This design was run with modified .lib files in place of the original ASAP7 PDK's. Gate delays, capacitances and power were changed (see the excerpt below), so these are not the results of the original ASAP7. The PDK's .lef, .gds and wire RC files are unchanged.

===== src/rtl/pgr_fft_pkg.sv =====
// Shared definitions for the burst FFT control path: scheduler FSM encoding,
// minimum transform length and a constant-evaluable clog2.
package pgr_fft_pkg;

    typedef enum logic [3:0] {
        ST_IDLE  = 4'b0001,
        ST_READ  = 4'b0010,
        ST_DRAIN = 4'b0100,
        ST_DONE  = 4'b1000
    } state_e;

    localparam int unsigned LEV_MIN = 3;

    function automatic int unsigned clog2(input int unsigned value);
        int unsigned r;
        r = 32'd0;
        for (int i = 0; i < 32; i++) begin
            if ((64'd1 << i) < 64'(value)) begin
                r = 32'(i) + 32'd1;
            end else begin
                r = r;
            end
        end
        return r;
    endfunction

endpackage


===== src/rtl/pgr_fft_stage_sched_if.sv =====
// Handshake and address bus between pgr_fft_ctrl / butterfly datapath and the
// stage scheduler. The scheduler is the slave of the start/lev_limit request.
interface pgr_fft_stage_sched_if #(
    parameter int unsigned ADDR_WIDTH = 15
);
    logic                  start;
    logic [3:0]            lev_limit;
    logic                  busy;
    logic [3:0]            stage;
    logic                  rd_en;
    logic [ADDR_WIDTH-1:0] rd_addr_a;
    logic [ADDR_WIDTH-1:0] rd_addr_b;
    logic [ADDR_WIDTH-2:0] tw_addr;
    logic                  wr_en;
    logic [ADDR_WIDTH-1:0] wr_addr_a;
    logic [ADDR_WIDTH-1:0] wr_addr_b;
    logic                  cdone;

    modport master (
        output start, lev_limit,
        input  busy, stage, rd_en, rd_addr_a, rd_addr_b, tw_addr,
        input  wr_en, wr_addr_a, wr_addr_b, cdone
    );

    modport slave (
        input  start, lev_limit,
        output busy, stage, rd_en, rd_addr_a, rd_addr_b, tw_addr,
        output wr_en, wr_addr_a, wr_addr_b, cdone
    );
endinterface


===== src/rtl/pgr_fft_addr_dly.sv =====
// Mirrors the butterfly pipeline: carries {valid, addr_a, addr_b} from read
// issue to write issue, and flags the last write of a read burst.
module pgr_fft_addr_dly #(
    parameter int unsigned DEPTH = 6,
    parameter int unsigned AW    = 15
) (
    input  logic          clk,
    input  logic          rst_n,
    input  logic          i_valid,
    input  logic [AW-1:0] i_addr_a,
    input  logic [AW-1:0] i_addr_b,
    output logic          o_valid,
    output logic [AW-1:0] o_addr_a,
    output logic [AW-1:0] o_addr_b,
    output logic          o_last
);
    logic          r_valid  [DEPTH];
    logic [AW-1:0] r_addr_a [DEPTH];
    logic [AW-1:0] r_addr_b [DEPTH];

    // Shift the read descriptor one slot per cycle
    always_ff @(posedge clk or negedge rst_n) begin
        if (!rst_n) begin
            for (int i = 0; i < int'(DEPTH); i++) begin
                r_valid[i]  <= 1'b0;
                r_addr_a[i] <= {AW{1'b0}};
                r_addr_b[i] <= {AW{1'b0}};
            end
        end else begin
            r_valid[0]  <= i_valid;
            r_addr_a[0] <= i_addr_a;
            r_addr_b[0] <= i_addr_b;
            for (int i = 1; i < int'(DEPTH); i++) begin
                r_valid[i]  <= r_valid[i-1];
                r_addr_a[i] <= r_addr_a[i-1];
                r_addr_b[i] <= r_addr_b[i-1];
            end
        end
    end

    assign o_valid  = r_valid[DEPTH-1];
    assign o_addr_a = r_addr_a[DEPTH-1];
    assign o_addr_b = r_addr_b[DEPTH-1];

    // A write with no read behind it is the final write of the burst
    generate
        if (DEPTH == 1) begin : g_single
            assign o_last = r_valid[0];
        end else begin : g_multi
            assign o_last = r_valid[DEPTH-1] & ~r_valid[DEPTH-2];
        end
    endgenerate
endmodule


===== src/rtl/pgr_fft_stage_sched.sv =====
// Radix-2 DIT stage sequencer: walks every butterfly of every stage in place,
// waits out the butterfly pipeline between stages, then pulses cdone.
module pgr_fft_stage_sched
    import pgr_fft_pkg::*;
#(
    parameter int unsigned ADDR_WIDTH = 15,
    parameter int unsigned BF_LATENCY = 6
) (
    input logic                   clk,
    input logic                   rst_n,
    pgr_fft_stage_sched_if.slave  bus
);
    localparam int unsigned KW = ADDR_WIDTH - 1;

    state_e                r_state, w_state_nxt;
    logic [KW-1:0]         r_k, w_k_nxt, r_half_m1, w_half_m1;
    logic [3:0]            r_s, w_s_nxt, r_l, w_l_clamp;
    logic                  w_latch, w_drain_end;

    logic [KW-1:0]         w_one_k, w_span_k, w_pos_k, w_tw;
    logic [ADDR_WIDTH-1:0] w_one_a, w_span_a, w_a, w_b;
    logic [4:0]            w_tw_sh;

    logic                  w_rd_en_d, w_busy_d, w_cdone_d;
    logic [3:0]            w_stage_d;
    logic [ADDR_WIDTH-1:0] w_rd_a_d, w_rd_b_d;
    logic [KW-1:0]         w_tw_d;

    logic                  r_busy, r_rd_en, r_cdone;
    logic [3:0]            r_stage;
    logic [ADDR_WIDTH-1:0] r_rd_addr_a, r_rd_addr_b;
    logic [KW-1:0]         r_tw_addr;
    logic                  w_wr_en;
    logic [ADDR_WIDTH-1:0] w_wr_addr_a, w_wr_addr_b;

    assign w_one_k = {{(KW-1){1'b0}}, 1'b1};
    assign w_one_a = {{(ADDR_WIDTH-1){1'b0}}, 1'b1};

    // Clamp requested length and derive the last butterfly index of a stage
    always_comb begin
        w_l_clamp = bus.lev_limit;
        if (bus.lev_limit < 4'(LEV_MIN)) begin
            w_l_clamp = 4'(LEV_MIN);
        end else if (bus.lev_limit > 4'(ADDR_WIDTH)) begin
            w_l_clamp = 4'(ADDR_WIDTH);
        end else begin
            w_l_clamp = bus.lev_limit;
        end
        w_half_m1 = (w_one_k << (w_l_clamp - 4'd1)) - w_one_k;
    end

    // Next-state and counter logic
    always_comb begin
        w_state_nxt = r_state;
        w_k_nxt     = r_k;
        w_s_nxt     = r_s;
        w_latch     = 1'b0;
        case (r_state)
            ST_IDLE: begin
                w_k_nxt = {KW{1'b0}};
                w_s_nxt = 4'd0;
                if (bus.start) begin
                    w_state_nxt = ST_READ;
                    w_latch     = 1'b1;
                end else begin
                    w_state_nxt = ST_IDLE;
                end
            end
            ST_READ: begin
                if (r_k == r_half_m1) begin
                    w_state_nxt = ST_DRAIN;
                end else begin
                    w_k_nxt = r_k + w_one_k;
                end
            end
            ST_DRAIN: begin
                if (!w_drain_end) begin
                    w_state_nxt = ST_DRAIN;
                end else if (r_s == r_l - 4'd1) begin
                    w_state_nxt = ST_DONE;
                end else begin
                    w_state_nxt = ST_READ;
                    w_s_nxt     = r_s + 4'd1;
                    w_k_nxt     = {KW{1'b0}};
                end
            end
            ST_DONE: begin
                w_state_nxt = ST_IDLE;
                w_k_nxt     = {KW{1'b0}};
                w_s_nxt     = 4'd0;
            end
            default: begin
                w_state_nxt = ST_IDLE;
                w_k_nxt     = {KW{1'b0}};
                w_s_nxt     = 4'd0;
            end
        endcase
    end

    // In-place addressing for the butterfly about to be presented
    always_comb begin
        w_span_k = w_one_k << w_s_nxt;
        w_span_a = w_one_a << w_s_nxt;
        w_pos_k  = w_k_nxt & (w_span_k - w_one_k);
        w_a      = (({1'b0, w_k_nxt} >> w_s_nxt) << (w_s_nxt + 4'd1)) | {1'b0, w_pos_k};
        w_b      = w_a + w_span_a;
        w_tw_sh  = 5'(KW) - {1'b0, w_s_nxt};
        w_tw     = w_pos_k << w_tw_sh;
    end

    // Output values for the coming cycle, derived from the next state
    always_comb begin
        w_rd_en_d = (w_state_nxt == ST_READ);
        w_busy_d  = (w_state_nxt != ST_IDLE);
        w_cdone_d = (w_state_nxt == ST_DONE);
        w_stage_d = 4'd0;
        w_rd_a_d  = {ADDR_WIDTH{1'b0}};
        w_rd_b_d  = {ADDR_WIDTH{1'b0}};
        w_tw_d    = {KW{1'b0}};
        if (w_rd_en_d) begin
            w_rd_a_d = w_a;
            w_rd_b_d = w_b;
            w_tw_d   = w_tw;
        end else begin
            w_rd_a_d = {ADDR_WIDTH{1'b0}};
            w_rd_b_d = {ADDR_WIDTH{1'b0}};
            w_tw_d   = {KW{1'b0}};
        end
        if (w_state_nxt == ST_READ || w_state_nxt == ST_DRAIN) begin
            w_stage_d = w_s_nxt;
        end else begin
            w_stage_d = 4'd0;
        end
    end

    // FSM state, butterfly/stage counters and latched frame length
    always_ff @(posedge clk or negedge rst_n) begin
        if (!rst_n) begin
            r_state   <= ST_IDLE;
            r_k       <= {KW{1'b0}};
            r_s       <= 4'd0;
            r_l       <= 4'd0;
            r_half_m1 <= {KW{1'b0}};
        end else begin
            r_state <= w_state_nxt;
            r_k     <= w_k_nxt;
            r_s     <= w_s_nxt;
            if (w_latch) begin
                r_l       <= w_l_clamp;
                r_half_m1 <= w_half_m1;
            end
        end
    end

    // Registered read-side outputs
    always_ff @(posedge clk or negedge rst_n) begin
        if (!rst_n) begin
            r_busy      <= 1'b0;
            r_rd_en     <= 1'b0;
            r_cdone     <= 1'b0;
            r_stage     <= 4'd0;
            r_rd_addr_a <= {ADDR_WIDTH{1'b0}};
            r_rd_addr_b <= {ADDR_WIDTH{1'b0}};
            r_tw_addr   <= {KW{1'b0}};
        end else begin
            r_busy      <= w_busy_d;
            r_rd_en     <= w_rd_en_d;
            r_cdone     <= w_cdone_d;
            r_stage     <= w_stage_d;
            r_rd_addr_a <= w_rd_a_d;
            r_rd_addr_b <= w_rd_b_d;
            r_tw_addr   <= w_tw_d;
        end
    end

    pgr_fft_addr_dly #(
        .DEPTH (BF_LATENCY),
        .AW    (ADDR_WIDTH)
    ) u_addr_dly (
        .clk      (clk),
        .rst_n    (rst_n),
        .i_valid  (r_rd_en),
        .i_addr_a (r_rd_addr_a),
        .i_addr_b (r_rd_addr_b),
        .o_valid  (w_wr_en),
        .o_addr_a (w_wr_addr_a),
        .o_addr_b (w_wr_addr_b),
        .o_last   (w_drain_end)
    );

    assign bus.busy      = r_busy;
    assign bus.stage     = r_stage;
    assign bus.rd_en     = r_rd_en;
    assign bus.rd_addr_a = r_rd_addr_a;
    assign bus.rd_addr_b = r_rd_addr_b;
    assign bus.tw_addr   = r_tw_addr;
    assign bus.wr_en     = w_wr_en;
    assign bus.wr_addr_a = w_wr_addr_a;
    assign bus.wr_addr_b = w_wr_addr_b;
    assign bus.cdone     = r_cdone;
endmodule

===== src/flat_wrapper.sv =====
// flat-port wrapper written by rule: the top's interface ports become plain ports
module pgr_fft_stage_sched_flat import pgr_fft_pkg::*;
#(
    parameter int unsigned ADDR_WIDTH = 15,
    parameter int unsigned BF_LATENCY = 6
)
  (clk, rst_n, bus_start, bus_lev_limit, bus_busy, bus_stage, bus_rd_en, bus_rd_addr_a, bus_rd_addr_b, bus_tw_addr, bus_wr_en, bus_wr_addr_a, bus_wr_addr_b, bus_cdone);
  pgr_fft_stage_sched_if #(.ADDR_WIDTH(ADDR_WIDTH)) bus_i ();
  input logic clk;
  input logic rst_n;
  input wire logic [$bits(bus_i.start)-1:0] bus_start;
  input wire logic [$bits(bus_i.lev_limit)-1:0] bus_lev_limit;
  output wire logic [$bits(bus_i.busy)-1:0] bus_busy;
  output wire logic [$bits(bus_i.stage)-1:0] bus_stage;
  output wire logic [$bits(bus_i.rd_en)-1:0] bus_rd_en;
  output wire logic [$bits(bus_i.rd_addr_a)-1:0] bus_rd_addr_a;
  output wire logic [$bits(bus_i.rd_addr_b)-1:0] bus_rd_addr_b;
  output wire logic [$bits(bus_i.tw_addr)-1:0] bus_tw_addr;
  output wire logic [$bits(bus_i.wr_en)-1:0] bus_wr_en;
  output wire logic [$bits(bus_i.wr_addr_a)-1:0] bus_wr_addr_a;
  output wire logic [$bits(bus_i.wr_addr_b)-1:0] bus_wr_addr_b;
  output wire logic [$bits(bus_i.cdone)-1:0] bus_cdone;
  assign bus_i.start = bus_start;
  assign bus_i.lev_limit = bus_lev_limit;
  assign bus_busy = bus_i.busy;
  assign bus_stage = bus_i.stage;
  assign bus_rd_en = bus_i.rd_en;
  assign bus_rd_addr_a = bus_i.rd_addr_a;
  assign bus_rd_addr_b = bus_i.rd_addr_b;
  assign bus_tw_addr = bus_i.tw_addr;
  assign bus_wr_en = bus_i.wr_en;
  assign bus_wr_addr_a = bus_i.wr_addr_a;
  assign bus_wr_addr_b = bus_i.wr_addr_b;
  assign bus_cdone = bus_i.cdone;
  pgr_fft_stage_sched #(.ADDR_WIDTH(ADDR_WIDTH), .BF_LATENCY(BF_LATENCY)) u_core (.clk(clk), .rst_n(rst_n), .bus(bus_i));
endmodule

===== config.mk =====
export PLATFORM = asap7
export DESIGN_NAME = pgr_fft_stage_sched_flat
export DESIGN_NICKNAME = d
export VERILOG_FILES = /design/src/rtl/pgr_fft_pkg.sv /design/src/rtl/pgr_fft_stage_sched_if.sv /design/src/rtl/pgr_fft_addr_dly.sv /design/src/rtl/pgr_fft_stage_sched.sv /design/src/flat_wrapper.sv
export SDC_FILE = /design/constraint.sdc
export NUM_CORES = 1
export LEC_CHECK = 0
export ABC_AREA = 1
export BUFFER_PORTS_ARGS = -buffer_cell BUFx4_ASAP7_75t_R
export CAP_MARGIN = 20
export CORE_MARGIN = 1
export CORE_UTILIZATION = 60
export CORNER = TC
export DETAILED_ROUTE_END_ITERATION = 8
export PLACE_DENSITY = 0.81
export SLEW_MARGIN = 0
export SYNTH_ARGS = -nofsm -noshare
export SYNTH_HDL_FRONTEND = slang
export SYNTH_SLANG_ARGS = --single-unit
export TC_NLDM_LIB_FILES = /design/modified/asap7sc7p5t_AO_RVT_TT_nldm_211120.lib /design/modified/asap7sc7p5t_INVBUF_RVT_TT_nldm_220122.lib /design/modified/asap7sc7p5t_OA_RVT_TT_nldm_211120.lib /design/modified/asap7sc7p5t_SIMPLE_RVT_TT_nldm_211120.lib /design/modified/asap7sc7p5t_SEQ_RVT_TT_nldm_220123.lib
export TNS_END_PERCENT = 20

===== constraint.sdc =====
# times in ps, capacitances in fF
create_clock -name clk -period 870 [get_ports clk]
set_input_delay 0 -clock clk [delete_from_list [all_inputs] [get_ports clk]]
set_output_delay 0 -clock clk [all_outputs]
set_load 5 [all_outputs]

===== asap7_excerpts/config.mk =====
# Excerpt of asap7/config.mk
# The design's config.mk overrides what is set with ?=.
export DONT_USE_CELLS          = *x1p*_ASAP7* *xp*_ASAP7*
export DONT_USE_CELLS          += SDF* ICG*
export MIN_ROUTING_LAYER       ?= M2
export MIN_CLK_ROUTING_LAYER   ?= M4
export MAX_ROUTING_LAYER       ?= M7

===== asap7_excerpts/tech.lef =====
# Excerpt of asap7/lef/asap7_tech_1x_201209.lef
LAYER M2
  TYPE ROUTING ;
  DIRECTION HORIZONTAL ;
  WIDTH 0.018 ;
  PITCH 0.045 0.036 ;
END M2
LAYER M3
  TYPE ROUTING ;
  DIRECTION VERTICAL ;
  PITCH 0.036 ;
  WIDTH 0.018 ;
END M3
LAYER M4
  TYPE ROUTING ;
  DIRECTION HORIZONTAL ;
  PITCH 0.048 ;
  WIDTH 0.024 ;
END M4
LAYER M5
  TYPE ROUTING ;
  DIRECTION VERTICAL ;
  PITCH 0.048 ;
  WIDTH 0.024 ;
END M5
LAYER M6
  TYPE ROUTING ;
  DIRECTION HORIZONTAL ;
  PITCH 0.064 ;
  WIDTH 0.032 ;
END M6
LAYER M7
  TYPE ROUTING ;
  DIRECTION VERTICAL ;
  PITCH 0.064 ;
  WIDTH 0.032 ;
  TYPE ROUTING ;
  DIRECTION VERTICAL ;
END M7
# Excerpt of asap7/lef/asap7sc7p5t_28_R_1x_220121a.lef
SITE asap7sc7p5t
  CLASS CORE ;
  SIZE 0.054 BY 0.270 ;
END asap7sc7p5t

===== asap7_excerpts/setRC.tcl =====
# Excerpt of asap7/setRC.tcl
# Resistance in kohm and capacitance in fF, per um of wire. Final timing uses extracted values instead.
set_layer_rc -layer M2 -resistance 4.62311E-02 -capacitance 1.84542E-01
set_layer_rc -layer M3 -resistance 3.63251E-02 -capacitance 1.53955E-01
set_layer_rc -layer M4 -resistance 2.03083E-02 -capacitance 1.89434E-01
set_layer_rc -layer M5 -resistance 1.93005E-02 -capacitance 1.71593E-01
set_layer_rc -layer M6 -resistance 1.18619E-02 -capacitance 1.76146E-01
set_layer_rc -layer M7 -resistance 1.25311E-02 -capacitance 1.47030E-01
set_wire_rc -signal -resistance 3.23151E-02 -capacitance 1.73323E-01
set_wire_rc -clock -resistance 5.13971E-02 -capacitance 1.44549E-01

===== asap7_excerpts/modified/cells.lib =====
/* Modified .lib (not the original ASAP7 values) */
/* An excerpt, not the whole library; the values are the modified ones that the flow read. Cells:
   for some kinds of gate, the type with the most instances after synthesis (run 1). It also covers
   part of the worst setup path after layout (run 1). Some of that path's arcs have their delay
   table, with only the index points near the path's slews and loads. Where several tables fit an
   arc's edges, the slowest sets its delay; tables that set no delay on this path are left out.
   Further tables are examples, with their first few index points only. Units and nominal
   conditions, the same in each file, are given once. Everything else is left out. */
/* /design/modified/asap7sc7p5t_AO_RVT_TT_nldm_211120.lib (modified) */
library (asap7sc7p5t_AO_RVT_TT_nldm_211120) {
  delay_model : table_lookup;
  capacitive_load_unit (1,ff);
  leakage_power_unit : "1pW";
  time_unit : "1ps";
  voltage_unit : "1V";
  input_threshold_pct_fall : 50;
  input_threshold_pct_rise : 50;
  nom_voltage : 0.7;
  output_threshold_pct_fall : 50;
  output_threshold_pct_rise : 50;
  slew_lower_threshold_pct_fall : 10;
  slew_lower_threshold_pct_rise : 10;
  slew_upper_threshold_pct_fall : 90;
  slew_upper_threshold_pct_rise : 90;
  lu_table_template (delay_template_7x7_x1) {
    variable_1 : input_net_transition;
    variable_2 : total_output_net_capacitance;
  }
  cell (AOI211x1_ASAP7_75t_R) {
    area : 0.17496;
    pin (Y) {
      direction : output;
      function : "(!A1 * !B * !C) + (!A2 * !B * !C)";
      timing () {
        related_pin : "C";
        timing_sense : negative_unate;
        timing_type : combinational;
        when : "(!A1 * A2 * !B)";
        cell_fall (delay_template_7x7_x1) {
          index_1 ("20, 40, 80");
          index_2 ("0.72, 1.44, 2.88");
          values ( \
            "10.0401, 12.5796, 16.7013", \
            "13.2575, 16.7228, 22.0857", \
            "17.505, 22.2368, 29.6918" \
          );
        }
      }
    }
    pin (A1) {
      direction : input;
      capacitance : 0.566733;
    }
    pin (A2) {
      direction : input;
      capacitance : 0.62449;
    }
    pin (B) {
      direction : input;
      capacitance : 0.607664;
    }
    pin (C) {
      direction : input;
      capacitance : 0.665291;
    }
  }
  cell (AOI21x1_ASAP7_75t_R) {
    area : 0.11664;
    leakage_power () {
      value : 246.3;
    }
    pin (Y) {
      direction : output;
      function : "(!A1 * !B) + (!A2 * !B)";
    }
    pin (A1) {
      direction : input;
      capacitance : 0.767639;
    }
    pin (A2) {
      direction : input;
      capacitance : 0.664669;
    }
    pin (B) {
      direction : input;
      capacitance : 0.782715;
    }
  }
}
/* /design/modified/asap7sc7p5t_INVBUF_RVT_TT_nldm_220122.lib (modified) */
library (asap7sc7p5t_INVBUF_RVT_TT_nldm_211120) {
  lu_table_template (delay_template_7x7_x1) {
    variable_1 : input_net_transition;
    variable_2 : total_output_net_capacitance;
  }
  power_lut_template (power_template_7x7_x1) {
    variable_1 : input_transition_time;
    variable_2 : total_output_net_capacitance;
  }
  cell (BUFx2_ASAP7_75t_R) {
    area : 0.0729;
    leakage_power () {
      value : 190.996;
    }
    pin (Y) {
      direction : output;
      function : "A";
    }
    pin (A) {
      direction : input;
      capacitance : 0.550307;
    }
  }
  cell (BUFx3_ASAP7_75t_R) {
    area : 0.08748;
    pin (Y) {
      direction : output;
      function : "A";
      timing () {
        related_pin : "A";
        timing_sense : positive_unate;
        timing_type : combinational;
        cell_rise (delay_template_7x7_x1) {
          index_1 ("5, 10, 20, 40, 80");
          index_2 ("11.52, 23.04");
          values ( \
            "26.5578, 40.2393", \
            "28.1299, 41.8016", \
            "30.9375, 44.6142", \
            "35.8029, 49.465", \
            "42.2418, 55.9294" \
          );
        }
      }
    }
    pin (A) {
      direction : input;
      capacitance : 0.648478;
    }
  }
  cell (INVx1_ASAP7_75t_R) {
    area : 0.04374;
    leakage_power () {
      value : 55.2515;
    }
    pin (Y) {
      direction : output;
      function : "!A";
      timing () {
        related_pin : "A";
        timing_sense : negative_unate;
        timing_type : combinational;
        cell_fall (delay_template_7x7_x1) {
          index_1 ("20, 40, 80, 160");
          index_2 ("0.72, 1.44, 2.88, 5.76, 11.52, 23.04");
          values ( \
            "10.005, 13.2406, 18.2177, 27.42, 45.935, 82.6993", \
            "13.1363, 17.6444, 24.3374, 34.6985, 53.1185, 89.8223", \
            "17.1839, 23.4807, 32.8646, 46.6711, 67.3558, 104.106", \
            "22.2933, 30.9265, 43.9218, 63.091, 91.2079, 133.146" \
          );
        }
      }
      internal_power () {
        related_pin : "A";
        rise_power (power_template_7x7_x1) {
          index_1 ("5, 10");
          index_2 ("0.72, 1.44");
          values ( \
            "0.110634, 0.113529", \
            "0.105776, 0.108507" \
          );
        }
      }
    }
    pin (A) {
      direction : input;
      capacitance : 0.619928;
    }
  }
}
/* /design/modified/asap7sc7p5t_OA_RVT_TT_nldm_211120.lib (modified) */
library (asap7sc7p5t_OA_RVT_TT_nldm_211120) {
  lu_table_template (delay_template_7x7_x1) {
    variable_1 : input_net_transition;
    variable_2 : total_output_net_capacitance;
  }
  cell (OAI21x1_ASAP7_75t_R) {
    area : 0.11664;
    leakage_power () {
      value : 268.963;
    }
    pin (Y) {
      direction : output;
      function : "(!A1 * !A2) + (!B)";
      timing () {
        related_pin : "A1";
        timing_sense : negative_unate;
        timing_type : combinational;
        cell_rise (delay_template_7x7_x1) {
          index_1 ("5, 10");
          index_2 ("0.72, 1.44, 2.88");
          values ( \
            "12.8112, 16.3449, 23.3581", \
            "14.6923, 18.2615, 25.3189" \
          );
        }
      }
    }
    pin (A1) {
      direction : input;
      capacitance : 0.789804;
    }
    pin (A2) {
      direction : input;
      capacitance : 0.676273;
    }
    pin (B) {
      direction : input;
      capacitance : 0.88799;
    }
  }
}
/* /design/modified/asap7sc7p5t_SIMPLE_RVT_TT_nldm_211120.lib (modified) */
library (asap7sc7p5t_SIMPLE_RVT_TT_nldm_211120) {
  lu_table_template (delay_template_7x7_x1) {
    variable_1 : input_net_transition;
    variable_2 : total_output_net_capacitance;
  }
  power_lut_template (power_template_7x7_x1) {
    variable_1 : input_transition_time;
    variable_2 : total_output_net_capacitance;
  }
  cell (AND3x1_ASAP7_75t_R) {
    area : 0.08748;
    leakage_power () {
      value : 183.383;
    }
    pin (Y) {
      direction : output;
      function : "(A * B * C)";
      timing () {
        related_pin : "A";
        timing_sense : positive_unate;
        timing_type : combinational;
        cell_rise (delay_template_7x7_x1) {
          index_1 ("5, 10");
          index_2 ("0.72, 1.44, 2.88");
          values ( \
            "32.6358, 38.2715, 47.9098", \
            "34.5665, 40.2728, 49.8003" \
          );
        }
      }
    }
    pin (A) {
      direction : input;
      capacitance : 0.57796;
    }
    pin (B) {
      direction : input;
      capacitance : 0.541955;
    }
    pin (C) {
      direction : input;
      capacitance : 0.541244;
    }
  }
  cell (NAND2x1_ASAP7_75t_R) {
    area : 0.08748;
    leakage_power () {
      value : 168.786;
    }
    pin (Y) {
      direction : output;
      function : "(!A) + (!B)";
      timing () {
        related_pin : "A";
        timing_sense : negative_unate;
        timing_type : combinational;
        cell_rise (delay_template_7x7_x1) {
          index_1 ("20, 40, 80, 160");
          index_2 ("0.72, 1.44, 2.88");
          values ( \
            "13.5456, 16.1289, 21.1458", \
            "18.3451, 21.7755, 27.6449", \
            "25.1044, 29.9688, 37.7988", \
            "34.7726, 41.4114, 52.0893" \
          );
        }
      }
      internal_power () {
        related_pin : "B";
        rise_power (power_template_7x7_x1) {
          index_1 ("5, 10, 20");
          index_2 ("0.72, 1.44, 2.88");
          values ( \
            "0.157055, 0.163302, 0.168363", \
            "0.150876, 0.155771, 0.161433", \
            "0.144764, 0.148488, 0.15413" \
          );
        }
      }
    }
    pin (A) {
      direction : input;
      capacitance : 0.693128;
    }
    pin (B) {
      direction : input;
      capacitance : 0.693232;
    }
  }
  cell (NOR2x1_ASAP7_75t_R) {
    area : 0.08748;
    leakage_power () {
      value : 78.7803;
    }
    pin (Y) {
      direction : output;
      function : "(!A * !B)";
      timing () {
        related_pin : "A";
        timing_sense : negative_unate;
        timing_type : combinational;
        cell_rise (delay_template_7x7_x1) {
          index_1 ("5, 10, 20");
          index_2 ("0.72, 1.44");
          values ( \
            "13.9592, 18.179", \
            "16.2207, 20.4739", \
            "19.8113, 24.544" \
          );
        }
      }
    }
    pin (A) {
      direction : input;
      capacitance : 0.75102;
    }
    pin (B) {
      direction : input;
      capacitance : 0.762885;
    }
  }
  cell (OR3x1_ASAP7_75t_R) {
    area : 0.08748;
    leakage_power () {
      value : 161.022;
    }
    pin (Y) {
      direction : output;
      function : "(A) + (B) + (C)";
      timing () {
        related_pin : "A";
        timing_sense : positive_unate;
        timing_type : combinational;
        cell_rise (delay_template_7x7_x1) {
          index_1 ("10, 20, 40, 80");
          index_2 ("11.52, 23.04, 46.08");
          values ( \
            "58.5769, 104.391, 195.987", \
            "61.5459, 107.362, 198.963", \
            "65.5464, 111.399, 202.997", \
            "70.7676, 116.606, 208.217" \
          );
        }
      }
    }
    pin (A) {
      direction : input;
      capacitance : 0.431802;
    }
    pin (B) {
      direction : input;
      capacitance : 0.403735;
    }
    pin (C) {
      direction : input;
      capacitance : 0.403944;
    }
  }
  cell (TIEHIx1_ASAP7_75t_R) {
    area : 0.04374;
    leakage_power () {
      value : 0.797918;
    }
    pin (H) {
      direction : output;
      function : "1";
    }
  }
  cell (XOR2x2_ASAP7_75t_R) {
    area : 0.16038;
    leakage_power () {
      value : 315.869;
    }
    pin (Y) {
      direction : output;
      function : "(A * !B) + (!A * B)";
      timing () {
        related_pin : "A";
        timing_sense : positive_unate;
        timing_type : combinational;
        when : "!B";
        cell_rise (delay_template_7x7_x1) {
          index_1 ("5, 10");
          index_2 ("1.44, 2.88, 5.76");
          values ( \
            "26.8769, 31.4351, 39.2471", \
            "28.2844, 32.8394, 40.6513" \
          );
        }
      }
    }
    pin (A) {
      direction : input;
      capacitance : 0.653794;
    }
    pin (B) {
      direction : input;
      capacitance : 0.690142;
    }
  }
}
/* /design/modified/asap7sc7p5t_SEQ_RVT_TT_nldm_220123.lib (modified) */
library (asap7sc7p5t_SEQ_RVT_TT_nldm_220123) {
  lu_table_template (delay_template_7x7) {
    variable_1 : input_net_transition;
    variable_2 : total_output_net_capacitance;
  }
  power_lut_template (passive_power_template_7x1) {
    variable_1 : input_transition_time;
  }
  cell (DFFASRHQNx1_ASAP7_75t_R) {
    area : 0.37908;
    leakage_power () {
      value : 320.296;
    }
    pin (QN) {
      direction : output;
      function : "IQN";
      timing () {
        related_pin : "CLK";
        timing_sense : non_unate;
        timing_type : rising_edge;
        cell_fall (delay_template_7x7) {
          index_1 ("10, 20, 40");
          index_2 ("1.44, 2.88");
          values ( \
            "84.9982, 97.9025", \
            "89.768, 102.675", \
            "97.8123, 110.723" \
          );
        }
      }
    }
    pin (CLK) {
      direction : input;
      capacitance : 0.314771;
      internal_power () {
        when : "(!D * !RESETN * !SETN * !QN)";
        rise_power (passive_power_template_7x1) {
          index_1 ("5, 10");
          values ( \
            "0.264344, 0.261467" \
          );
        }
      }
    }
    pin (D) {
      direction : input;
      capacitance : 0.381942;
    }
    pin (RESETN) {
      direction : input;
      capacitance : 0.503057;
    }
    pin (SETN) {
      direction : input;
      capacitance : 0.734026;
    }
    ff (IQN,IQNN) {
      clear : "!SETN";
      clocked_on : "CLK";
      next_state : "!D";
      preset : "!RESETN";
    }
  }
}

Results with the modified .lib:
======== The excerpt's cells in the synthesized netlist (run 1) ========
instances and area
  cell                           number  area (um2)
  INVx1                          376     16.446
  DFFASRHQNx1                    273     103.489
  NAND2x1                        221     19.333
  AOI21x1                        137     15.980
  BUFx2                          69      5.030
  NOR2x1                         39      3.412
  OR3x1                          21      1.837
  OAI21x1                        20      2.333
  AOI211x1                       18      3.149
  BUFx3                          12      1.050
  AND3x1                         9       0.787
  XOR2x2                         6       0.962
  TIEHIx1                        1       0.044
  types not in the excerpt (22)  209     28.052
  total                          1411    201.904

======== Slew, load and delay along the final worst setup path (run 1) ========
Loads are pin plus wire capacitance. Wire resistance can move a delay away from a plain table lookup.
launch
  kind .................................... reg-to-reg
  clock arrival at the launching flip-flop .. 85.6 ps
arcs
  cell         arc        transitions   wire delay to the input (ps)  slew at the input (ps)  fanout  load capacitance (fF)  cell delay (ps)  arrival at the output (ps)
  DFFASRHQNx1  CLK -> QN  rise -> fall  0.0                           13.6                    2       1.46                   86.8             172.4
  NAND2x1      B -> Y     fall -> rise  0.1                           39.3                    2       2.06                   21.8             194.4
  OR3x1        A -> Y     rise -> rise  0.2                           25.8                    16      14.97                  74.1             268.7
  INVx1        A -> Y     rise -> fall  5.1                           144.6                   13      12.29                  88.9             362.7
  NAND2x1      B -> Y     fall -> rise  1.4                           111.7                   1       0.66                   23.4             387.5
  INVx1        A -> Y     rise -> fall  0.0                           24.9                    1       1.04                   12.3             399.8
  AOI21x1      B -> Y     fall -> rise  0.1                           13.1                    2       2.10                   15.1             415.1
  BUFx3        A -> Y     rise -> rise  0.1                           21.8                    24      21.06                  37.6             452.8
  NAND2x1      A -> Y     rise -> fall  3.2                           65.9                    9       6.79                   32.6             488.6
  NAND2x1      A -> Y     fall -> rise  1.4                           46.5                    1       0.70                   19.3             509.3
  BUFx3        A -> Y     rise -> rise  0.0                           18.8                    24      20.36                  38.1             547.4
  INVx1        A -> Y     rise -> fall  5.6                           63.6                    20      16.62                  74.7             627.7
  BUFx3        A -> Y     fall -> fall  2.4                           127.4                   11      8.88                   48.2             678.3
  NAND2x1      A -> Y     fall -> rise  1.0                           26.0                    2       1.94                   19.6             698.9
  AOI21x1      A2 -> Y    rise -> fall  0.2                           22.9                    1       0.92                   10.0             709.0
  AOI21x1      B -> Y     fall -> rise  0.1                           22.9                    2       1.65                   16.2             725.3
  AOI211x1     C -> Y     rise -> fall  0.1                           26.1                    1       0.95                   11.9             737.3
  AOI21x1      A2 -> Y    fall -> rise  0.1                           22.2                    1       0.54                   11.3             748.8
end of the path
  arrival time ............................ 748.8 ps
  required time ........................... 925.8 ps
  setup slack ............................. 177.0 ps

Results with the modified .lib:
==> flow_summary.ini, run 1 <==
[run_status]
outcome = completed

[final_layout]
final_cell_mix = 379 x INVx1, 273 x DFFASRHQNx1, 273 x TIEHIx1, 221 x NAND2x1, 137 x AOI21x1
final_common_cell = INVx1
nets = 1762
fin_area_um2 = 230
num_antenna_cells = 0
area_growth_pct = 13.9
drive_above_1_share_pct = 14.1

[synthesis]
syn_area_per_cell_um2 = 0.143
ys_types = 35
synth_area_leaders = DFFASRHQNx1 51%, NAND2x1 9.6%, INVx1 8.1%
synth_top_area_share_pct = 51.3
ys_ff_latch = 273
synth_warnings = 1
synth_area_um2 = 202
syn_inst = 1411
seq_area_frac_synth_pct = 51.3
synth_top_cell_by_area = DFFASRHQNx1

[cts]
insertion_delay_ps = 87
clk_path_buf_depth = 3
cts_htree_levels = 1
postCtsSetupRepairBufs = 0
cts_root_buf = BUFx4
tritoncts = done
cts_buffers = 26
clk_pin_slew_ps = 15
clkSinkCount = 273

[job]
drv_cap = 0

[drt]
drc = 0
routed_wl_um = 3660
dr_total_vias = 12200
via_per_inst = 6.40
avgRoutedWirePerCell_um = 1.91
drt-initial-drc-count = 373
drtAntennaViolNets = 0
dr.pass1.iters = 4

[sta]
rsz0062_at_grt = false
fin_tns_setup_ps = 0
hold_viol = 0
setup_viol = 0
report.final.slew_viol_count = 0
period_minus_slack_ps = 693
relSlewSlack_pct = 42.1
fin_skew_ps = 7.16
fmax_mhz = 1440
fin_crit_sh_pct = 79.7
worst_slew_pin_slew_ps = 185

[worst_setup_path]
worstPathCellList = NAND2x1 -> OR3x1 -> INVx1 -> NAND2x1 -> INVx1 -> AOI21x1 -> BUFx3 -> NAND2x1 -> NAND2x1 -> BUFx3 -> INVx1 -> BUFx3 -> NAND2x1 -> AOI21x1 -> AOI21x1 -> AOI211x1 -> AOI21x1
r2r_slack_ps = 177
cp.arrival_ps = 749
r2r_cells = 17
cp_common_cell = NAND2x1
required_ps = 926
r2r-start = u_core.bus.cdone
criticalPathCategory = register to register
cp-end-kind = register
slowest_delay_ps = 89
crit_path_start_kind = register
r2r_end = u_core.bus.rd_addr_b[10]
crit_fanout = 24
crit_path_top_delay_cell = INVx1

[floorplanning]
die-area_um2 = 414
initial_core_util_pct = 61.0
core.rowCount = 67
die_y_um = 20.3
die_w_um = 20.3
io_pins = 89
coreArea_um2 = 331

[place]
dp_hpwl_um = 2800
gp_congestion = 0.629
place_area_um2 = 220
port_buffers = 88

[global_routing]
grt_pass1_wl_um = 5810
overflow = 0
grt_usage_pct = 10.9
grt_pass1_vias = 11400
grt_start_max_net_pins = 99

[power]
p_leak_nw = 231
vdd_drop_max_mv = 1.06
power_density_nw_per_um2 = 2610

[hold_path]
min_path_type = primary input to async pin
## critical path, delay by kind of cell, from the launching register on
kind                   cells  cell delay (ps)
buffers and inverters      6              300
AOI/OAI and AO/OA          5               65
DFF                        1               87
and+or+nand+nor            6              191
## synth_stat cells (all sizes together)
| cell type | number |
|---|---|
| AND2 | 6 |
| AND3 | 9 |
| AO21 | 23 |
| AO22 | 2 |
| AO221 | 3 |
| AO31 | 2 |
| AO32 | 6 |
| AOI21 | 137 |
| AOI211 | 18 |
| AOI22 | 17 |
| AOI221 | 1 |
| BUF | 87 |
| DFFASRHQN | 273 |
| INV | 400 |
| NAND2 | 238 |
| NAND3 | 84 |
| NOR2 | 46 |
| OA21 | 7 |
| OA211 | 2 |
| OAI21 | 20 |
| OR3 | 21 |
| OR4 | 1 |
| OR5 | 1 |
| TIEHI | 1 |
| XOR2 | 6 |
## state kept, by name, indices dropped and copies added (netlist names), 5 cells and up
name / cells
u_core.bus.rd_addr_a: 15
u_core.bus.rd_addr_b: 15
u_core.bus.tw_addr: 14
u_core.r_half_m1: 13
u_core.r_k: 14
u_core.u_addr_dly.o_addr_a: 15
u_core.u_addr_dly.o_addr_b: 15
u_core.u_addr_dly.r_addr_a: 75
u_core.u_addr_dly.r_addr_b: 75
u_core.u_addr_dly.r_valid: 5
## metrics by stage
step	std cells	hold slack, ps	utilization (%)	worst slack, ps	total power (W)
4_1_cts	1909	3.43	69.4	189	0.000602
6_report	1909	0.821	69.4	177	0.000601
5_1_grt	1909	4.80	69.4	145	0.000624
3_5_place_dp	1826	23.4	66.5	189	0.000403
3_3_place_gp	1826	24.0	66.5	205	0.000401
2_1_floorplan	1683	-37.9	-	398	0.000387
## kinds of logic (layout without fill, tap and decap cells)
family | count (synthesis) | count (layout) | share of synthesized area (%)
AO/OA/AOI/OAI | 238 | 238 | 14.3
other | 1 | 273 | 0.0217
XOR/XNOR | 6 | 6 | 0.477
buffers and inverters | 487 | 579 | 12.4
flip-flops | 273 | 273 | 51.3
AND/OR/NAND/NOR | 406 | 406 | 21.5
## power by group
part	internal, W	switching [W]	total (W)
logic	0.0000408	0.0000951	0.000136
clock network	0.0000959	0.000100	0.000196
registers	0.000252	0.0000165	0.000269
total	0.000389	0.000212	0.000601
## layer usage
metal / global-route usage [%] / vias up / wire length (um)
M3: 24.6 / 720 / 1990
M4: 2.25 / 103 / 390
M5: 1.83 / 0 / 90
M2: 24.6 / 6810 / 1180
M6: 0 / 0 / 0
M7: 0 / - / 0
M1: - / 4593 / -
## layout make-up
cell class | count | area, um^2
Sequential cell | 273 | 103
Fill cell | 1600 | 101
Multi-Input combinational cell | 650 | 73.4
Inverter | 400 | 17.9
Timing Repair Buffer | 131 | 12.3
Tie cell | 273 | 11.9
Clock buffer | 39 | 6.36
Tap cell | 134 | 3.91
Clock inverter | 9 | 0.598
## worst max-delay path by stage
stage	startpoint	endpoint	cells after the start
4_1_cts	u_core.bus.cdone	u_core.bus.tw_addr[12]	19
3_5_place_dp	u_core.bus.cdone	u_core.bus.tw_addr[13]	17
2_1_floorplan	u_core.r_s[1]	u_core.bus.rd_addr_a[7]	21
6_report	u_core.bus.cdone	u_core.bus.rd_addr_b[10]	17
5_1_grt	u_core.bus.cdone	u_core.bus.rd_addr_b[10]	17
3_3_place_gp	u_core.bus.cdone	u_core.bus.tw_addr[13]	17
## repair_timing
action                     CTS  global route
hold buffers                35             0
hold endpoints to repair   134             0
setup endpoints to repair    0             0
Power figures use the tool's default switching activity.
==> run 2: changes to the inputs <==
--- a/config.mk
+++ b/config.mk
@@ -9,10 +9,10 @@
 export BUFFER_PORTS_ARGS = -buffer_cell BUFx4_ASAP7_75t_R
 export CAP_MARGIN = 20
 export CORE_MARGIN = 1
-export CORE_UTILIZATION = 60
+export CORE_UTILIZATION = 55
 export CORNER = TC
 export DETAILED_ROUTE_END_ITERATION = 8
-export PLACE_DENSITY = 0.81
+export PLACE_DENSITY = 0.78
 export SLEW_MARGIN = 0
 export SYNTH_ARGS = -nofsm -noshare
 export SYNTH_HDL_FRONTEND = slang
==> constraint.sdc (replaced) <==
# times in ps, capacitances in fF
create_clock -name clk -period 563 [get_ports clk]
set_input_delay 0 -clock clk [delete_from_list [all_inputs] [get_ports clk]]
set_output_delay 0 -clock clk [all_outputs]
set_load 5 [all_outputs]
Results with the modified .lib:
==> run 2 against run 1 <==
  * Final area grew 1.1%
  * Setup slack lost 140 ps
  * Count of clock-buffer cells in the layout is 6 lower
  * Final cell count rose by 1.8%
  * Critical endpoint is now u_core.bus.rd_addr_b[6]
  * Total power up 51%
  * First-iteration DRC count shrank 5.1%
  * Fmax grew 31%
  * Sequential cell count did not move
  * Clock skew down 0.34 ps
  * Sequential power up 52%
  * Sequential share of layout area is 0.51 points lower
  * Hold slack better by 2.0 ps
==> flow_summary.ini, run 2 (synthesis gave the netlist of run 1 again) <==
[run_status]
outcome = completed

[final_layout]
final_cell_mix = 378 x INVx1, 273 x DFFASRHQNx1, 273 x TIEHIx1, 221 x NAND2x1, 137 x AOI21x1
nets = 1797
area_growth_pct = 15.2
num_antenna_cells = 0
drive_above_1_share_pct = 15.5
top_regs = u_core.u_addr_dly.r_addr_a: 75 flops, u_core.u_addr_dly.r_addr_b: 75 flops
final_common_cell = INVx1

[cts]
clk_pin_slew_ps = 13
clkSinkCount = 273
cts_root_buf = BUFx4
cts_buffers = 26
cts_htree_levels = 1
tritoncts = done
clk_path_buf_depth = 3
insertion_delay_ps = 88

[worst_setup_path]
cp-end-kind = register
crit_end = u_core.bus.rd_addr_b[6]
crit_fanout = 38
crit_path_start_kind = register
startpoint = u_core.r_s[1]
cp.arrival_ps = 588
required_ps = 622
r2r_slack_ps = 34
r2r_cells = 22
r2r_end = u_core.bus.rd_addr_b[6]
r2r-start = u_core.r_s[1]
criticalPathCategory = register to register

[drt]
drc = 0
dr.pass1.iters = 4
via_per_inst = 6.35
drtAntennaViolNets = 0
routed_wl_um = 3710
dr_total_vias = 12300
drt-initial-drc-count = 354
avgRoutedWirePerCell_um = 1.91

[place]
port_buffers = 88
gp_congestion = 0.610
dp_hpwl_um = 2810

[sta]
fin_tns_setup_ps = 0
report.final.slew_viol_count = 0
rsz0062_at_grt = false
fin_skew_ps = 6.81
hold_viol = 0
setup_viol = 0
period_minus_slack_ps = 529
relSlewSlack_pct = 15.8
worst_slew_pin_slew_ps = 269
fin_crit_sh_pct = 93.9
fmax_mhz = 1890

[floorplanning]
initial_core_util_pct = 55.9
die_w_um = 21.2
io_pins = 89
core.rowCount = 70
die_y_um = 21.2
coreArea_um2 = 361
die-area_um2 = 448

[global_routing]
grt_pass1_vias = 11400
grt_pass1_wl_um = 5840
grt_start_max_net_pins = 197
grt_usage_pct = 10.1
overflow = 0

[hold_path]
min_path_type = primary input to async pin

[job]
drv_cap = 0

[power]
vdd_drop_max_mv = 1.64
p_leak_nw = 240
total_power_w = 0.000907
power_density_nw_per_um2 = 3900
## run 2: critical path: stages (launching register included)
cell	delay, ps
DFFASRHQNx1	104
INVx2	33
NAND2x1	16
AOI21x1	13
INVx2	10
NAND2x2	12
NAND3x2	18
AOI21x1	18
INVx1	11
NAND2x1	16
BUFx6f	26
OAI21x1	46
NAND2x1	18
NAND2x1	8
NAND2x1	11
AOI21x1	13
AOI21x1	16
INVx1	11
NAND2x1	14
AOI211x1	16
AOI21x1	18
AOI21x1	16
NAND2x2	10
## run 2: final cells by class
cell class | count | area, um^2
well taps | 140 | 4.08
repair buffers | 166 | 15.9
fillers | 1842 | 129
flip-flops and latches | 273 | 103
clock inverters | 9 | 0.554
tie cells | 273 | 11.9
inverters | 400 | 18.0
multi-input cells | 650 | 73.4
clock buffers | 33 | 5.28
## run 2: layer usage
layer,vias to the layer above,global-route usage [%],wire (um)
M2,6840,22.7,1210
M7,-,0,0
M3,727,22.2,2010
M5,2,1.79,82
M1,4657,-,-
M6,0,0,1
M4,117,2.36,408
## run 2: worst min-delay path by stage
| stage | endpoint | slack [ps] | cells past startpoint |
|---|---|---|---|
| 5_1_grt | u_core.u_addr_dly.r_addr_b[18] | 1 | 8 |
| 4_1_cts | u_core.r_half_m1[5] | 0.8 | 8 |
| 6_report | u_core.u_addr_dly.r_addr_b[18] | 3 | 8 |
| 3_5_place_dp | u_core.r_half_m1[7] | 3 | 1 |
| 2_1_floorplan | u_core.r_state[0] | -38 | 0 |
| 3_3_place_gp | u_core.r_half_m1[5] | 3 | 1 |
## run 2: what timing repair did
item,CTS,global route
endpoints found under the setup margin,0,20
setup buffers,0,8
endpoints found under the hold margin,93,42
hold buffers,34,1
resized for setup,0,2
## run 2: metrics by stage
| step | worst slack, ps | area [um^2] | hold WS, ps | util [%] | std cells |
|---|---|---|---|---|---|
| after global routing | 13.8 | 233 | 1.17 | 64.4 | 1944 |
| after CTS | 11.0 | 231 | 0.762 | 64.0 | 1934 |
| after detailed placement | 18.1 | 223 | 3.35 | 61.7 | 1858 |
| after global placement | 22.7 | 223 | 3.12 | 61.7 | 1858 |
| after floorplan | 91.0 | 214 | -37.9 | - | 1683 |
| final | 34.1 | 233 | 2.78 | 64.4 | 1944 |
## run 2: report_power, final
part,switching [W],internal [W]
Combinational,0.000154,0.0000697
Clock,0.000151,0.000123
Sequential,0.0000189,0.000390
Total,0.000324,0.000582
==> run 3: changes to the inputs <==
--- a/config.mk
+++ b/config.mk
@@ -5,7 +5,6 @@
 export SDC_FILE = /design/constraint.sdc
 export NUM_CORES = 1
 export LEC_CHECK = 0
-export ABC_AREA = 1
 export BUFFER_PORTS_ARGS = -buffer_cell BUFx4_ASAP7_75t_R
 export CAP_MARGIN = 20
 export CORE_MARGIN = 1
Results with the modified .lib:
==> run 3 against run 2 <==
  * The flow now finishes with violations (negative hold slack, negative setup slack)
  * Non-clock buffer count increased by 145
  * Hold slack got worse by 5.2 ps
  * Sequential power increased by 1%
  * Setup slack got worse by 84 ps
  * Highest routed layer is now M5
  * Clock power decreased by 6%
==> flow_summary.ini, run 3 <==
[power]
vdd_drop_max_mv = 1.35
power_frac_seq_pct = 46.8
clkPwrFrac_pct = 29.1
p_switching_w = 0.000280
p_leak_nw = 286
power.share.combinational_pct = 24.1
internal_power_w = 0.000606
power_density_nw_per_um2 = 3860
sw_frac_of_total_pct = 31.6

[sta]
report.final.slew_viol_count = 0
setup_viol = 41
rsz0062_at_grt = true
period_minus_slack_ps = 613
fmax_mhz = 1630
whs_ps = -2.41
worst_slew_pin_slew_ps = 269
layout_setup_ws_ps = -49.5
hold_viol = 16
fin_crit_sh_pct = 109
fin_skew_ps = 6.07
fin_tns_setup_ps = -1316
relSlewSlack_pct = 15.8

[synthesis]
synth_area_leaders = DFFASRHQNx1 55%, INVx1 6.5%, BUFx2 4.8%
synthSimpleGateAreaFrac_pct = 13.2
yosys.area_share.xor_xnor_pct = 2.47
synth.most_common_cell = INVx1
synth_fa_ha_area_share_pct = 0.0696
ys.flop_type = DFFASRHQNx1
synth-compound-area-share_pct = 17.1
synth_top_area_share_pct = 54.9
synth_comb_area_leader = compound AO/OA/AOI/OAI gates
ys_async_sr_fraction_pct = 100
ys_ff_latch = 273
syn_inst = 1258
synth_warnings = 1
synth_top_cell_by_area = DFFASRHQNx1
synth_commonest_cells = 280 x INVx1, 273 x DFFASRHQNx1, 125 x BUFx2
synth_area_um2 = 188
syn_area_per_cell_um2 = 0.150
seq_area_frac_synth_pct = 54.9
ys_types = 46

[drt]
routed_wl_um = 3680
drc = 0
via_per_inst = 6.66
dr_total_vias = 12500
avgRoutedWirePerCell_um = 1.96
drt-initial-drc-count = 412
drtAntennaViolNets = 0
dr.pass1.iters = 4

[place]
gp_congestion = 0.637
dp_hpwl_um = 2780
place_inst = 1789
port_buffers = 88

[final_layout]
nFillCells = 1618
final_core_util_pct = 67.7
fin_cells = 1879
top_regs = u_core.u_addr_dly.r_addr_a: 75 flops, u_core.u_addr_dly.r_addr_b: 75 flops
num_antenna_cells = 0
drive_above_1_share_pct = 32.7
final_cell_mix = 284 x INVx1, 273 x DFFASRHQNx1, 273 x TIEHIx1, 174 x BUFx3, 90 x BUFx4
area_growth_pct = 21.9
nets = 1736
final_common_cell = INVx1

[cts]
clkSinkCount = 273
insertion_delay_ps = 86
clk_pin_slew_ps = 13
tritoncts = done
clk_path_buf_depth = 3
cts_buffers = 25
cts_htree_levels = 1
cts_root_buf = BUFx4

[worst_setup_path]
cp.arrival_ps = 686
cp-end-kind = register
crit_path_top_delay_cell = DFFASRHQNx1
criticalPathCategory = register to register
worstPathCellList = XOR2x2 -> XNOR2x2 -> OA211x2 -> OR4x1 -> AND3x4 -> BUFx6f -> AND3x4 -> AO22x2 -> OR4x1 -> BUFx3 -> AO31x2 -> AO21x1 -> OA211x2 -> AO21x1
crit_buf_inv = 2
required_ps = 637
cp_top_family = simple AND/OR/NAND/NOR gates
crit_fanout = 6
crit_path_start_kind = register
slowest_delay_ps = 95

[floorplanning]
coreArea_um2 = 339
io_pins = 89
die_w_um = 20.5
die_y_um = 20.5
die-area_um2 = 421
core.rowCount = 68
initial_core_util_pct = 55.6

[global_routing]
grt_pass1_vias = 11300
grt_start_max_net_pins = 122
overflow = 0
grt_pass1_wl_um = 5730
grt_usage_pct = 10.6

[hold_path]
min_path_type = primary input to async pin

[job]
drv_cap = 0

[run_status]
outcome = finished, violations left
failed_checks = negative hold slack, negative setup slack
## run 3: cell types whose count changed in the layout (fill, tap and decap cells not counted), moves of 18 or more
cell | before | now
AOI21x1 | 137 | 20
XNOR2x2 | 0 | 18
INVx2 | 22 | 2
NAND3x1 | 81 | 4
INVx1 | 378 | 284
AND2x2 | 6 | 54
BUFx3 | 39 | 174
OA21x2 | 7 | 43
AO21x1 | 23 | 69
OA211x2 | 2 | 35
AND3x1 | 9 | 43
NAND2x1 | 221 | 34
## run 3: logic make-up (layout without fill, tap and decap cells)
group	count (synthesis)	in the layout
simple gates	267	267
fa+ha+maj	1	1
flops	273	273
buf+inv	422	634
xor+xnor	29	30
other cells	1	273
compound gates	265	265
## run 3: routing by layer
| metal | up-vias | part of all wire (%) | wire, um | track usage [%] |
|---|---|---|---|---|
| M1 | 4652 | - | - | - |
| M5 | 0 | 3.7 | 135 | 2.56 |
| M6 | 0 | 0 | 0 | 0 |
| M3 | 837 | 54 | 1980 | 23.7 |
| M7 | - | 0 | 0 | 0 |
| M4 | 139 | 11 | 409 | 2.09 |
| M2 | 6889 | 31 | 1150 | 23.3 |
## run 3: area by class of cell
cell class              instances  area, um^2  share of cell area [%]
tie cells                     273        11.9                    5.20
clock buffers                  34        5.15                    2.24
well taps                     136        3.97                    1.73
clock inverters                 7       0.350                   0.152
flip-flops and latches        273         103                    45.1
inverters                     281        12.4                    5.39
repair inverters                1      0.0583                  0.0254
multi-input cells             563        63.2                    27.5
repair buffers                311        29.2                    12.7
## run 3: worst paths after layout
| path | startpoint | to | slack, ps | cells past startpoint |
|---|---|---|---|---|
| setup / recovery | u_core.r_l[2] | u_core.bus.rd_addr_b[8] | -50 | 14 |
| hold / removal | rst_n | u_core.bus.rd_addr_a[6] | -2 | 7 |
| max in group asynchronous | rst_n | u_core.r_k[7] | 469 | 8 |
| hold reg to reg | u_core.u_addr_dly.r_addr_a[86] | u_core.u_addr_dly.r_addr_a[71] | 59 | 1 |
| min in group clk | bus_lev_limit[2] | u_core.r_l[2] | 7 | 6 |
| setup reg to reg | u_core.r_l[2] | u_core.bus.rd_addr_b[8] | -50 | 14 |
## run 3: stage by stage
stage,setup WS (ps),instance area (um^2),total power (W)
3_3_place_gp,-37.7,219,0.000624
5_1_grt,-54.6,230,0.000921
3_5_place_dp,-46.7,219,0.000627
6_report,-49.5,230,0.000886
2_1_floorplan,-56.4,201,0.000580
4_1_cts,-46.1,228,0.000889
## run 3: worst register-to-register path, delay by kind of cell (launching register included)
| family | cells | stage delay (ps) |
|---|---|---|
| and+or+nand+nor | 4 | 185 |
| AOI/OAI and AO/OA | 6 | 182 |
| DFF | 1 | 95 |
| xor gates and xnor gates | 2 | 94 |
| buffers and inverters | 2 | 46 |
## run 3: power by group through the flow
stage                     Clock, W  Sequential, W  Combinational (W)
after floorplan                  0       0.000424           0.000156
after global placement           0       0.000422           0.000202
after detailed placement         0       0.000423           0.000205
after CTS                 0.000262       0.000415           0.000211
after global routing      0.000279       0.000417           0.000225
final                     0.000258       0.000415           0.000213
## run 3: repair_timing
action,in CTS,in global routing
hold buffers,30,0
setup buffers,9,7
pin swaps,36,15
cloned,2,1
endpoints found under the setup margin,41,41
hold endpoints to repair,169,0
